[src/rtl/match_ctrl.sv]
// match_ctrl: rally/match sequencer sitting behind the 60 Hz physics engine.
// Gates the physics frame enable, keeps both scores, inserts a timed pause
// after each rally, declares the match winner and issues a one-cycle soft
// reset to physics whenever a match starts.
module match_ctrl #(
   parameter int unsigned WIN_SCORE    = 7,
   parameter int unsigned SCORE_W      = 4,
   parameter int unsigned PAUSE_FRAMES = 90,
   parameter int unsigned PAUSE_W      = 8
) (
   input  logic               clk,
   input  logic               rst_n,
   input  logic               frame_tick,
   input  logic               start_btn,
   input  logic               phys_valid,
   input  logic               phys_game_over,
   input  logic [1:0]         phys_winner,
   output logic               phys_en,
   output logic               phys_rst_n,
   output logic [SCORE_W-1:0] score_p1,
   output logic [SCORE_W-1:0] score_p2,
   output logic [1:0]         state,
   output logic               rally_end,
   output logic [1:0]         match_winner
);

   localparam logic [1:0] IDLE       = 2'd0;
   localparam logic [1:0] PLAY       = 2'd1;
   localparam logic [1:0] PAUSE      = 2'd2;
   localparam logic [1:0] MATCH_OVER = 2'd3;

   // A zero-length pause still costs one frame_tick.
   localparam logic [PAUSE_W-1:0] PAUSE_LOAD =
      (PAUSE_FRAMES == 0) ? PAUSE_W'(1) : PAUSE_W'(PAUSE_FRAMES);
   localparam logic [SCORE_W-1:0] WIN_VAL = SCORE_W'(WIN_SCORE);

   logic               start_prev;
   logic               go_seen;
   logic [PAUSE_W-1:0] pause_cnt;

   logic               start_rise;
   logic               accept;
   logic [SCORE_W-1:0] p1_inc;
   logic [SCORE_W-1:0] p2_inc;

   logic [1:0]         state_nxt;
   logic [SCORE_W-1:0] p1_nxt;
   logic [SCORE_W-1:0] p2_nxt;
   logic [1:0]         winner_nxt;
   logic [PAUSE_W-1:0] cnt_nxt;
   logic               go_nxt;
   logic               soft_rst_nxt;
   logic               rally_nxt;

   // Start edge detect, rally acceptance and candidate incremented scores.
   always_comb begin
      start_rise = start_btn & ~start_prev;
      accept     = (state == PLAY) & phys_valid & phys_game_over & ~go_seen;
      p1_inc     = score_p1 + SCORE_W'(1);
      p2_inc     = score_p2 + SCORE_W'(1);
   end

   // Next-state and next-value logic for the match sequencer.
   always_comb begin
      state_nxt    = state;
      p1_nxt       = score_p1;
      p2_nxt       = score_p2;
      winner_nxt   = match_winner;
      cnt_nxt      = pause_cnt;
      go_nxt       = go_seen;
      soft_rst_nxt = 1'b1;
      rally_nxt    = 1'b0;

      // A non-game-over result means physics has left the rally-over
      // condition, so the next game_over is a fresh rally end.
      if (phys_valid && !phys_game_over)
         go_nxt = 1'b0;

      case (state)
         IDLE, MATCH_OVER: begin
            if (start_rise) begin
               p1_nxt       = '0;
               p2_nxt       = '0;
               winner_nxt   = 2'd0;
               soft_rst_nxt = 1'b0;
               go_nxt       = 1'b0;
               state_nxt    = PLAY;
            end
         end
         PLAY: begin
            if (accept) begin
               go_nxt = 1'b1;
               if (phys_winner == 2'd1) begin
                  p1_nxt    = p1_inc;
                  rally_nxt = 1'b1;
                  if (p1_inc == WIN_VAL) begin
                     state_nxt  = MATCH_OVER;
                     winner_nxt = 2'd1;
                  end else begin
                     state_nxt = PAUSE;
                     cnt_nxt   = PAUSE_LOAD;
                  end
               end else if (phys_winner == 2'd2) begin
                  p2_nxt    = p2_inc;
                  rally_nxt = 1'b1;
                  if (p2_inc == WIN_VAL) begin
                     state_nxt  = MATCH_OVER;
                     winner_nxt = 2'd2;
                  end else begin
                     state_nxt = PAUSE;
                     cnt_nxt   = PAUSE_LOAD;
                  end
               end
            end
         end
         PAUSE: begin
            if (frame_tick) begin
               if (pause_cnt == PAUSE_W'(1)) begin
                  state_nxt = PLAY;
                  cnt_nxt   = '0;
               end else begin
                  cnt_nxt = pause_cnt - PAUSE_W'(1);
               end
            end
         end
         default: state_nxt = IDLE;
      endcase
   end

   // State and output registers; phys_en samples the pre-transition state.
   always_ff @(posedge clk or negedge rst_n) begin
      if (!rst_n) begin
         state        <= IDLE;
         score_p1     <= '0;
         score_p2     <= '0;
         phys_en      <= 1'b0;
         phys_rst_n   <= 1'b1;
         rally_end    <= 1'b0;
         match_winner <= 2'd0;
         pause_cnt    <= '0;
         go_seen      <= 1'b0;
         start_prev   <= 1'b0;
      end else begin
         state        <= state_nxt;
         score_p1     <= p1_nxt;
         score_p2     <= p2_nxt;
         phys_en      <= frame_tick & (state == PLAY);
         phys_rst_n   <= soft_rst_nxt;
         rally_end    <= rally_nxt;
         match_winner <= winner_nxt;
         pause_cnt    <= cnt_nxt;
         go_seen      <= go_nxt;
         start_prev   <= start_btn;
      end
   end

endmodule
[config.mk]
export PLATFORM = asap7
export DESIGN_NAME = match_ctrl
export DESIGN_NICKNAME = d
export VERILOG_FILES = /design/src/rtl/match_ctrl.sv
export SDC_FILE = /design/constraint.sdc
export NUM_CORES = 1
export LEC_CHECK = 0
export CAP_MARGIN = 10
export CELL_PAD_IN_SITES_DETAIL_PLACEMENT = 0
export CELL_PAD_IN_SITES_GLOBAL_PLACEMENT = 1
export CORE_UTILIZATION = 45
export CORNER = BC
export CTS_CLUSTER_SIZE = 24
export DETAILED_ROUTE_END_ITERATION = 10
export DONT_BUFFER_PORTS = 1
export PLACE_DENSITY = 0.77
export RECOVER_POWER = 50
export SYNTH_ARGS = -nofsm -noshare
export SYNTH_HDL_FRONTEND = slang
export SYNTH_SLANG_ARGS = --single-unit
[constraint.sdc]
# times in ps, capacitances in fF
create_clock -name clk -period 178 [get_ports clk]
set_input_delay 8.9 -clock clk [delete_from_list [all_inputs] [get_ports clk]]
set_output_delay 8.9 -clock clk [all_outputs]
set_load 1 [all_outputs]
After elaboration in Yosys (flattened, before gate mapping). Cells that the tools add are included.

Add/sub/neg operators: 3. Equal/unequal tests: 20. Muxes and demuxes: 42. Bitwise gates (word level): 7. Reduce and logical (&&, ||, !) cells: 11.

Operators with widths (number): $mux W8 (7); $mux W2 (12); $mux W4 (6); $pmux W4 S2 (2); $pmux W8 S2 (1); $reduce_and A6 Y1 (2); $mux W1 (11); $ne A2 B2 Y1 const B (5); $reduce_and A5 Y1 (2); $add A4 B1 Y4 const B (2); $eq A4 B3 Y1 const B (2); $eq A8 B1 Y1 const B (1); $sub A8 B1 Y8 const B (1); $eq A2 B2 Y1 const B (3); $ne A3 B1 Y1 const B (2); $ne A3 B3 Y1 const B (2); $pmux W2 S3 (1); $and A1 B1 Y1 (5); $eq A2 B1 Y1 const B (2); $ne A2 B1 Y1 const B (2); $pmux W2 S2 (1); $reduce_and A4 Y1 (1); $reduce_bool A2 Y1 (2); $ne A3 B2 Y1 const B (1); 6 further kinds (7).

Bits in registers: 25. Output and inout bits: 15.

Logic depth before layout (Yosys ltp). Gate-level depths: netlist of the first run.

Depth in word-level cells: 7. Gate-level depth with buffers: 7. Gate-level depth less buffers: 5.

Least setup slack after synthesis of the first run. No wires, ideal clock.

Path kind: register to register. Start: register go_seen. End: register pause_cnt[1]. Arrival time: 168.6 ps. Required time: 163.2 ps. Slack: -5.4 ps. Cell stages (with the launch flop): 7. Buffers on the path: 1. Period minus slack after synthesis: 183.4 ps. Path through: DFFASRHQNx1 AND3x1 AND2x2 OAI21x1 BUFx6f AOI21x1 OA211x2.

Longest elaborated chain between the ends: 4.

Ends and longest elaborated chain: from (decl) (RTL line 38) `logic go_seen;`; from (signal assigned) (RTL line 152) `go_seen <= go_nxt;`; $not A1 Y1 (RTL line 58) `accept = (state == PLAY) & phys_valid & phys_game_over & ~go_seen;`; $and A1 B1 Y1 (RTL line 58); $ne A2 B2 Y1 (no source line); $reduce_and A6 Y1 (no source line); to (signal assigned) (RTL line 151) `pause_cnt <= cnt_nxt;`; to (decl) (RTL line 39) `logic [PAUSE_W-1:0] pause_cnt;`.

No other way between the ends. A chain may end at the register's enable or synchronous reset.

Final worst setup path of the first run.
Start: register state[1]. End: register score_p1[3].

Longest elaborated chain between the ends: 6.

Ends and longest elaborated chain: from (decl) (RTL line 22) `output logic [1:0] state,`; from (signal assigned) (RTL line 144) `state <= state_nxt;`; $eq A2 B1 Y1 (RTL line 58, 79); $and A1 B1 Y1 (3 in a row) (RTL line 58); $ne A2 B2 Y1 (no source line); $reduce_and A4 Y1 (no source line); to (signal assigned) (RTL line 145) `score_p1 <= p1_nxt;`; to (decl) (RTL line 20) `output logic [SCORE_W-1:0] score_p1,`.

Parallel ways exist; a longest one is shown, timed or not.

==> impl_metrics.ini, run 1 <==
[timing]
clock-skew-final_ps = 3.90
timing_max_transition_violations_final = 0
unrepaired_setup_endpoints_after_global_routing = true
post-route-min-period_ps = 182
setup_viol = 4
postLayoutSetupSlackWorst_ps = -4.11
achievable-frequency_mhz = 5490
timing.slew.headroom_pct = 75.8
timing_worst_slew_pin_value_ps = 77.5
final_min_period_over_clock_period_pct = 102
finalHoldViolCount = 0
finalSetupTns_ps = -6.16

[setup_path]
startpoint_type_of_the_worst_setup_path = register
worst-path-buf-inv = 2
setup_crit_end_kind = register
required_ps = 213
worst_path_max_delay_cell = DFFASRHQNx1_ASAP7_75t_R
ff2ff_setup_slack_ps = -4
cp_slowest_stage_delay_ps = 50
critical-path-top-delay-family = simple AND/OR/NAND/NOR gates
r2r_cells = 6
worstReg2RegStart = state[1]
path_max_fanout = 5
arrival_ps = 217
path_class = reg2reg
rr_endpoint = score_p1[3]
timing.critical_path.cells = BUFx6f, INVx6, OR5x1, OR4x1, AO21x1, AO21x2

[power]
power_density_nw_per_um2 = 33200
total_power_mw = 0.982
p_int_mw = 0.588
power.combinational.fraction_pct = 61.3
vdd.ir_drop.worst_mv = 7.28
cellLeakagePower_nw = 16.0
sw_frac_of_total_pct = 40.1
clock_power_share_pct = 12.8
total_switching_power_mw = 0.394
power_frac_seq_pct = 25.9

[cells_and_area]
layout-drive-gt1-share_pct = 37.7
layout_common_cells = 32 x BUFx3_ASAP7_75t_R, 25 x DFFASRHQNx1_ASAP7_75t_R, 25 x TIEHIx1_ASAP7_75t_R
nNetsFinal = 248
num-fill-cells = 254
antenna_cells_inserted = 0
most_frequent_standard_cell_in_the_layout_excluding_fill_and_tap_cells = BUFx3_ASAP7_75t_R
area_added_between_synthesis_and_finish_pct = 34.3

[place]
io_buffers = 0
hpwl_um = 349
globalplace.congestion = 0.566

[route]
detail_route.wirelength_um = 473
m3WireLength_um = 241
detail-route-antenna-nets = 0
drtIter0Drc = 23
m4RoutedLength_um = 49
drt_pre_antenna_iters = 3
routedWlPerCell_um = 1.64
avgViaCountPerCell = 6.28
drc = 0
drt-m2-wl_um = 167
vias = 1816

[clocking]
numCtsBuffers = 3
clockBufferDepth = 2
cts.root.buffer_cell = BUFx2_ASAP7_75t_R
clock_tree_sinks = 25
htree_levels = 1
cts_tree = done
clk_latency_ps = 37
clk_transition_reported_paths_ps = 32

[logic_synthesis]
yosysUniqueCellTypes = 32
adder_cell_fraction_of_synth_area_pct = 0.596
synthesis.yosys.warnings = 1
ffs_latches_synth = 25
share_of_synthesized_area_occupied_by_flip_flops_and_latches_pct = 43.1
post_synth_and_or_nand_nor_area_fraction_pct = 23.9
yosys.area_share.xor_xnor_pct = 1.46
cell_count_after_synthesis = 159
synth_comb_area_leader = simple AND/OR/NAND/NOR gates
synth_compound_gate_area_share_pct = 22.1
synth_area_per_cell_um2 = 0.138
mappedNetlistArea_um2 = 22.0

[floorplan]
die_h_um = 8.99
dieWidth_um = 8.99
placeableCoreArea_um2 = 47.0
std_cell_rows = 25
io-pin-count = 23
start_util_pct = 46.8
die_area_um2 = 80.9

[global_routing]
grt_overflow_total = 0
grt_pass1_vias = 1736
grt_use_total_pct = 7.71
grt_start_max_net_pins = 25
grt_first_pass_wirelength_um = 788

[worst_hold_path]
min-delay-start = phys_valid
min_to = score_p2[2]
holdCritPathClass = in2reg
hold-path-cell-count = 4

[status]
violated_checks = setup timing
run_status = complete, but fails checks

[run]
drv.max_cap_violation_count = 0
[kinds of logic after synthesis]
kind of cell | count (synthesis)
buffers and inverters | 32
xor gates and xnor gates | 2
AOI/OAI and AO/OA | 43
other | 1
adders and majority gates | 1
DFF | 25
and+or+nand+nor | 55
[layout make-up]
type	instances	area, um^2	share of cell area [%]
Tap cell	50	1.46	4.93
Sequential cell	25	9.48	32.1
Tie cell	25	1.09	3.70
Inverter	27	1.34	4.54
Timing Repair Buffer	57	4.91	16.6
Multi-Input combinational cell	101	10.8	36.6
Clock buffer	4	0.452	1.53
[power groups by stage]
stage	Sequential (mW)	Clock, mW	Combinational [mW]
2_1_floorplan	0.263	0	0.391
3_3_place_gp	0.259	0	0.507
3_5_place_dp	0.259	0	0.509
4_1_cts	0.253	0.129	0.555
5_1_grt	0.256	0.134	0.627
6_report	0.254	0.126	0.602
[state kept, by name, summed over array words and instances (netlist names)]
signal and flops:
start_prev 1, pause_cnt 8, phys_en 1, score_p2 4
match_winner 2, score_p1 4, go_seen 1, state 2
rally_end 1, phys_rst_n 1
[layer usage]
layer / global-route usage [%] / share of wire, % / up-vias
M1: - / - / 697
M2: 16.7 / 35 / 995
M3: 16.7 / 51 / 109
M4: 1.84 / 10 / 15
M5: 1.98 / 3.0 / 0
M6: 0 / 0 / 0
M7: 0 / 0 / -
[worst max path at each step]
| stage | startpoint | endpoint | slack (ps) | depth (start not counted) |
|---|---|---|---|---|
| global route | state[1] | score_p1[3] | -7 | 6 |
| CTS | state[1] | score_p1[3] | -3 | 6 |
| detailed placement | state[1] | score_p1[3] | -4 | 6 |
| floorplan | go_seen | pause_cnt[1] | -5 | 6 |
| finish | state[1] | score_p1[3] | -4 | 6 |
| global placement | state[1] | score_p1[3] | -3 | 6 |
[synthesized netlist by cell type]
library cell / count / area (um^2)
NAND3x1_ASAP7_75t_R: 1 / 0.160
OR2x2_ASAP7_75t_R: 2 / 0.175
NAND2x1_ASAP7_75t_R: 8 / 0.700
NOR2x1_ASAP7_75t_R: 7 / 0.612
BUFx2_ASAP7_75t_R: 2 / 0.146
BUFx6f_ASAP7_75t_R: 3 / 0.437
AND5x1_ASAP7_75t_R: 4 / 0.467
XOR2x2_ASAP7_75t_R: 1 / 0.160
TIEHIx1_ASAP7_75t_R: 1 / 0.0437
OA31x2_ASAP7_75t_R: 1 / 0.219
AOI22x1_ASAP7_75t_R: 1 / 0.146
AND4x1_ASAP7_75t_R: 4 / 0.408
MAJx2_ASAP7_75t_R: 1 / 0.131
INVx2_ASAP7_75t_R: 1 / 0.0583
OA211x2_ASAP7_75t_R: 5 / 0.583
XNOR2x2_ASAP7_75t_R: 1 / 0.160
OAI21x1_ASAP7_75t_R: 3 / 0.350
OAI22x1_ASAP7_75t_R: 5 / 0.729
AND2x2_ASAP7_75t_R: 3 / 0.262
AND3x1_ASAP7_75t_R: 7 / 0.612
AO21x1_ASAP7_75t_R: 14 / 1.22
DFFASRHQNx1_ASAP7_75t_R: 25 / 9.48
AO21x2_ASAP7_75t_R: 1 / 0.102
AOI21x1_ASAP7_75t_R: 3 / 0.350
OR4x1_ASAP7_75t_R: 7 / 0.714
OR5x1_ASAP7_75t_R: 3 / 0.350
AOI211x1_ASAP7_75t_R: 1 / 0.175
INVx6_ASAP7_75t_R: 2 / 0.233
INVx1_ASAP7_75t_R: 24 / 1.05
OA21x2_ASAP7_75t_R: 7 / 0.714
OR3x1_ASAP7_75t_R: 9 / 0.787
AO22x1_ASAP7_75t_R: 2 / 0.262
[repair_timing]
item                                   CTS  global route
gates resized for setup                  0             5
endpoints found under the hold margin   36             0
cloned                                   0             0
hold buffers                            21             0
setup buffers                            3             6
setup endpoints to repair                6            12
pin swaps                                2             7
[worst reg2reg max path: stages, from the launching register on]
cell                     delay, ps
DFFASRHQNx1_ASAP7_75t_R         50
BUFx6f_ASAP7_75t_R              19
INVx6_ASAP7_75t_R                6
OR5x1_ASAP7_75t_R               38
OR4x1_ASAP7_75t_R               34
AO21x1_ASAP7_75t_R              17
AO21x2_ASAP7_75t_R              16
[metrics by stage]
| stage | std cells | setup slack (ps) | util, % | cell area (um^2) | hold slack (ps) |
|---|---|---|---|---|---|
| final | 289 | -4.11 | 62.9 | 29.6 | 2.24 |
| after global routing | 289 | -7.03 | 62.9 | 29.6 | 0.0878 |
| after CTS | 283 | -2.71 | 61.2 | 28.8 | 1.10 |
| after detailed placement | 255 | -4.32 | 56.3 | 26.5 | -8.96 |
| after global placement | 255 | -2.76 | 56.3 | 26.5 | -10.2 |
| after floorplan | 183 | -4.65 | - | 23.1 | -16.9 |
No activity file was read; power rests on OpenSTA's default activity.
==> run 2: changes to the inputs <==
CTS_BUF_LIST = BUFx16f_ASAP7_75t_R   (was default)
CTS_CLUSTER_SIZE = 10   (was 24)
==> impl_metrics.ini, run 2 (synthesis gave the netlist of run 1 again) <==
[status]
run_status = complete, but fails checks
violated_checks = setup timing

[timing]
achievable-frequency_mhz = 5550
setup_viol = 1
final_min_period_over_clock_period_pct = 101
timing_worst_slew_pin_value_ps = 87.3
finalHoldViolCount = 0
timing.slew.headroom_pct = 72.7
post-route-min-period_ps = 180
unrepaired_setup_endpoints_after_global_routing = true
timing_max_transition_violations_final = 0
postLayoutSetupSlackWorst_ps = -2.19
clock-skew-final_ps = 2.14

[floorplan]
die_h_um = 8.99
placeableCoreArea_um2 = 47.0
std_cell_rows = 25
start_util_pct = 46.8
die_area_um2 = 80.9
dieWidth_um = 8.99
io-pin-count = 23

[global_routing]
grt_first_pass_wirelength_um = 770
grt_pass1_vias = 1696
grt_start_max_net_pins = 26
grt_overflow_total = 0
grt_use_total_pct = 7.49

[place]
io_buffers = 0
globalplace.congestion = 0.566
placed_area_um2 = 26.5
hpwl_um = 349

[clocking]
clock_tree_sinks = 25
clockBufferDepth = 2
htree_levels = 1
cts.root.buffer_cell = BUFx16f_ASAP7_75t_R
numCtsBuffers = 3
clk_transition_reported_paths_ps = 10
cts_tree = done
clk_latency_ps = 30

[cells_and_area]
antenna_cells_inserted = 0
area_added_between_synthesis_and_finish_pct = 31.3
most_frequent_standard_cell_in_the_layout_excluding_fill_and_tap_cells = BUFx3_ASAP7_75t_R
largest_reg_flops = 8
layout-drive-gt1-share_pct = 32.4
largest-register = pause_cnt
num-fill-cells = 252
seqCellArea_um2 = 9.48
nNetsFinal = 234
layout_common_cells = 28 x BUFx3_ASAP7_75t_R, 25 x DFFASRHQNx1_ASAP7_75t_R, 25 x TIEHIx1_ASAP7_75t_R
reg.largest.list = pause_cnt: 8 flops, score_p1: 4 flops, score_p2: 4 flops
final_design_area_no_fill_um2 = 28.9
area_of_combinational_cells_with_multiple_inputs_um2 = 10.7

[setup_path]
startpoint_type_of_the_worst_setup_path = register
timing.critical_path.cells = BUFx6f, INVx6, OR5x1, OR4x1, AO21x1, AO21x2
worst-path-buf-inv = 2
cp_slowest_stage_delay_ps = 45
arrival_ps = 205
worst_path_max_delay_cell = DFFASRHQNx1_ASAP7_75t_R
setup_crit_end_kind = register
path_max_fanout = 5
path_class = reg2reg
critical-path-top-delay-family = simple AND/OR/NAND/NOR gates
required_ps = 203

[route]
drc = 0
routedWlPerCell_um = 1.64
drt_pre_antenna_iters = 3
vias = 1707
detail-route-antenna-nets = 0
drtIter0Drc = 2
detail_route.wirelength_um = 450
avgViaCountPerCell = 6.21

[power]
vdd.ir_drop.worst_mv = 8.27
cellLeakagePower_nw = 15.8
power_density_nw_per_um2 = 36700
total_power_mw = 1.06

[worst_hold_path]
holdCritPathClass = in2reg

[run]
drv.max_cap_violation_count = 0
==> run 2: metrics by stage <==
| step | utilization, % | hold WS, ps | instances | setup slack, ps | setup TNS, ps |
|---|---|---|---|---|---|
| final | 61.5 | 1.30 | 275 | -2.19 | -2.19 |
| after detailed placement | 56.3 | -8.96 | 255 | -4.32 | -4.32 |
| after CTS | 60.8 | 0.282 | 273 | -1.33 | -1.33 |
| after floorplan | - | -16.9 | 183 | -4.65 | -11.2 |
| after global placement | 56.3 | -10.2 | 255 | -2.76 | -2.76 |
| after global routing | 61.5 | 1.38 | 275 | -6.72 | -14.1 |
==> run 2: final timing paths <==
check                          startpoint         endpoint  slack [ps]  depth (start not counted)
setup / recovery                 state[1]      score_p1[3]          -2                          6
hold / removal             phys_winner[0]        rally_end           1                          2
setup reg to reg                 state[1]      score_p1[3]          -2                          6
hold reg to reg              pause_cnt[7]     pause_cnt[7]          45                          1
max in group asynchronous           rst_n       phys_rst_n         140                          2
min in group asynchronous           rst_n  match_winner[0]           2                          2
==> run 2: timing repair <==
item	CTS	global route
setup endpoints to repair	3	11
resized for setup	0	2
endpoints found under the hold margin	31	0
hold buffers	11	0
setup buffers	3	2
gates cloned	0	0
pin swaps	1	3
==> run 2: power by group <==
group	leakage [nW]	internal (mW)	switching, mW
Sequential	2.73	0.224	0.0328
Clock	1.01	0.156	0.0780
Combinational	12.1	0.283	0.288
==> run 2: routing by layer <==
layer,share of wire [%],vias up,GRT usage [%],wire (um)
M3,50,94,16.1,226
M1,-,669,-,-
M2,37,929,16.1,166
M7,0,-,0,0
M5,3.1,0,1.81,14
M4,9.3,15,2.20,42
M6,0,0,0,0
==> run 2: layout make-up <==
| cell class | count | share of cell area [%] |
|---|---|---|
| tie cells | 25 | 3.78 |
| clock inverters | 1 | 0.202 |
| well taps | 50 | 5.05 |
| inverters | 27 | 4.64 |
| repair buffers | 43 | 13.3 |
| multi-input cells | 101 | 36.9 |
| flip-flops and latches | 25 | 32.8 |
| clock buffers | 3 | 3.33 |
==> run 3: changes to the inputs <==
CORE_UTILIZATION = 25   (was 45)
PLACE_DENSITY = 0.49   (was 0.77)
==> impl_metrics.ini, run 3 (synthesis gave the netlist of run 1 again) <==
[route]
drc = 0
routedWlPerCell_um = 1.72
detail_route.wirelength_um = 513
drt_pre_antenna_iters = 2
drtIter0Drc = 20
avgViaCountPerCell = 5.94
vias = 1776
detail-route-antenna-nets = 0

[setup_path]
required_ps = 204
startpoint_type_of_the_worst_setup_path = register
worst-path-buf-inv = 2
timing.critical_path.cells = BUFx6f, INVx6, OR5x1, OR4x1, AO21x1, AO21x2
path_class = reg2reg
setup_crit_end_kind = register
worst_path_max_delay_cell = DFFASRHQNx1_ASAP7_75t_R
critical-path-top-delay-family = simple AND/OR/NAND/NOR gates
cp_slowest_stage_delay_ps = 47
arrival_ps = 205
path_max_fanout = 5
ff2ff_setup_slack_ps = -0.7

[cells_and_area]
reg.largest.list = pause_cnt: 8 flops, score_p1: 4 flops, score_p2: 4 flops
most_frequent_standard_cell_in_the_layout_excluding_fill_and_tap_cells = BUFx3_ASAP7_75t_R
largest-register = pause_cnt
area_added_between_synthesis_and_finish_pct = 35.8
largest_reg_flops = 8
layout-drive-gt1-share_pct = 34.2
antenna_cells_inserted = 0
nNetsFinal = 240
layout_common_cells = 33 x BUFx3_ASAP7_75t_R, 25 x DFFASRHQNx1_ASAP7_75t_R, 25 x TIEHIx1_ASAP7_75t_R
final_design_area_no_fill_um2 = 29.9

[clocking]
cts.root.buffer_cell = BUFx16f_ASAP7_75t_R
clk_transition_reported_paths_ps = 9
clk_latency_ps = 30
post_cts_sizing_count = 0
htree_levels = 1
numCtsBuffers = 3
clockBufferDepth = 2
cts_tree = done
clock_tree_sinks = 25

[power]
power_density_nw_per_um2 = 36000
total_power_mw = 1.07
cellLeakagePower_nw = 16.3
vdd.ir_drop.worst_mv = 8.14

[place]
placed_area_um2 = 27.7
io_buffers = 0
globalplace.congestion = 0.537
hpwl_um = 389

[timing]
clock-skew-final_ps = 1.44
finalHoldViolCount = 0
post-route-min-period_ps = 179
postLayoutSetupSlackWorst_ps = -0.658
timing_max_transition_violations_final = 0
timing.slew.headroom_pct = 72.9
achievable-frequency_mhz = 5600
unrepaired_setup_endpoints_after_global_routing = true
timing_worst_slew_pin_value_ps = 86.7
final_min_period_over_clock_period_pct = 100
setup_viol = 1

[status]
run_status = complete, but fails checks
violated_checks = setup timing

[global_routing]
grt_overflow_total = 0
grt_use_total_pct = 5.03
grt_pass1_vias = 1659
grt_first_pass_wirelength_um = 815
grt_start_max_net_pins = 26

[floorplan]
io-pin-count = 23
placeableCoreArea_um2 = 85.8
std_cell_rows = 34
dieWidth_um = 11.4
die_area_um2 = 130
die_h_um = 11.4
start_util_pct = 25.7

[run]
drv.max_cap_violation_count = 0

[worst_hold_path]
holdCritPathClass = in2reg
## run 3: layout make-up
cell class,count,area [um^2]
Timing Repair Buffer,49,4.34
Clock inverter,1,0.0583
Multi-Input combinational cell,101,10.6
Inverter,27,1.34
Fill cell,446,55.9
Tie cell,25,1.09
Tap cell,68,1.98
Clock buffer,3,0.962
Sequential cell,25,9.48
## run 3: worst paths after layout
| kind | startpoint | end | cells after the start |
|---|---|---|---|
| min in group asynchronous | rst_n | go_seen | 2 |
| min reg2reg | pause_cnt[7] | pause_cnt[7] | 1 |
| max reg2reg | state[1] | score_p1[3] | 6 |
| max | state[1] | score_p1[3] | 6 |
| min | start_btn | start_prev | 3 |
| max in group asynchronous | rst_n | phys_rst_n | 2 |
## run 3: worst register-to-register path, stage by stage (launching register included)
cell and delay (ps):
DFFASRHQNx1_ASAP7_75t_R 47, BUFx6f_ASAP7_75t_R 19, INVx6_ASAP7_75t_R 7, OR5x1_ASAP7_75t_R 37, OR4x1_ASAP7_75t_R 33, AO21x1_ASAP7_75t_R 17
AO21x2_ASAP7_75t_R 16
## run 3: power by group
part	switching [mW]	internal, mW
combinational	0.292	0.285
clock	0.0845	0.156
sequential	0.0337	0.224
## run 3: timing repair
item / 4_1_cts / 5_1_grt
setup buffers: 1 / 2
setup endpoints to repair: 1 / 9
hold endpoints to repair: 31 / 0
pin swaps: 2 / 9
hold buffers: 12 / 0
## run 3: per-stage QoR
step,setup TNS (ps),utilization (%),hold slack (ps),setup WS (ps),std cells
2_1_floorplan,-11.2,-,-16.9,-4.65,183
3_3_place_gp,0,32.3,-10.5,1.72,280
3_5_place_dp,-0.651,32.3,-11.8,-0.651,280
4_1_cts,-0.688,34.6,1.34,-0.688,297
5_1_grt,-14.5,34.8,2.45,-4.75,299
6_report,-0.658,34.8,1.98,-0.658,299
## run 3: per-layer routing
| metal | wire length, um | global-route usage, % | vias up |
|---|---|---|---|
| M4 | 46 | 1.72 | 18 |
| M2 | 220 | 12.3 | 1005 |
| M5 | 18 | 1.66 | 0 |
| M3 | 228 | 9.06 | 72 |
| M7 | 0 | 0 | - |
| M6 | 0 | 0 | 0 |
| M1 | - | - | 681 |
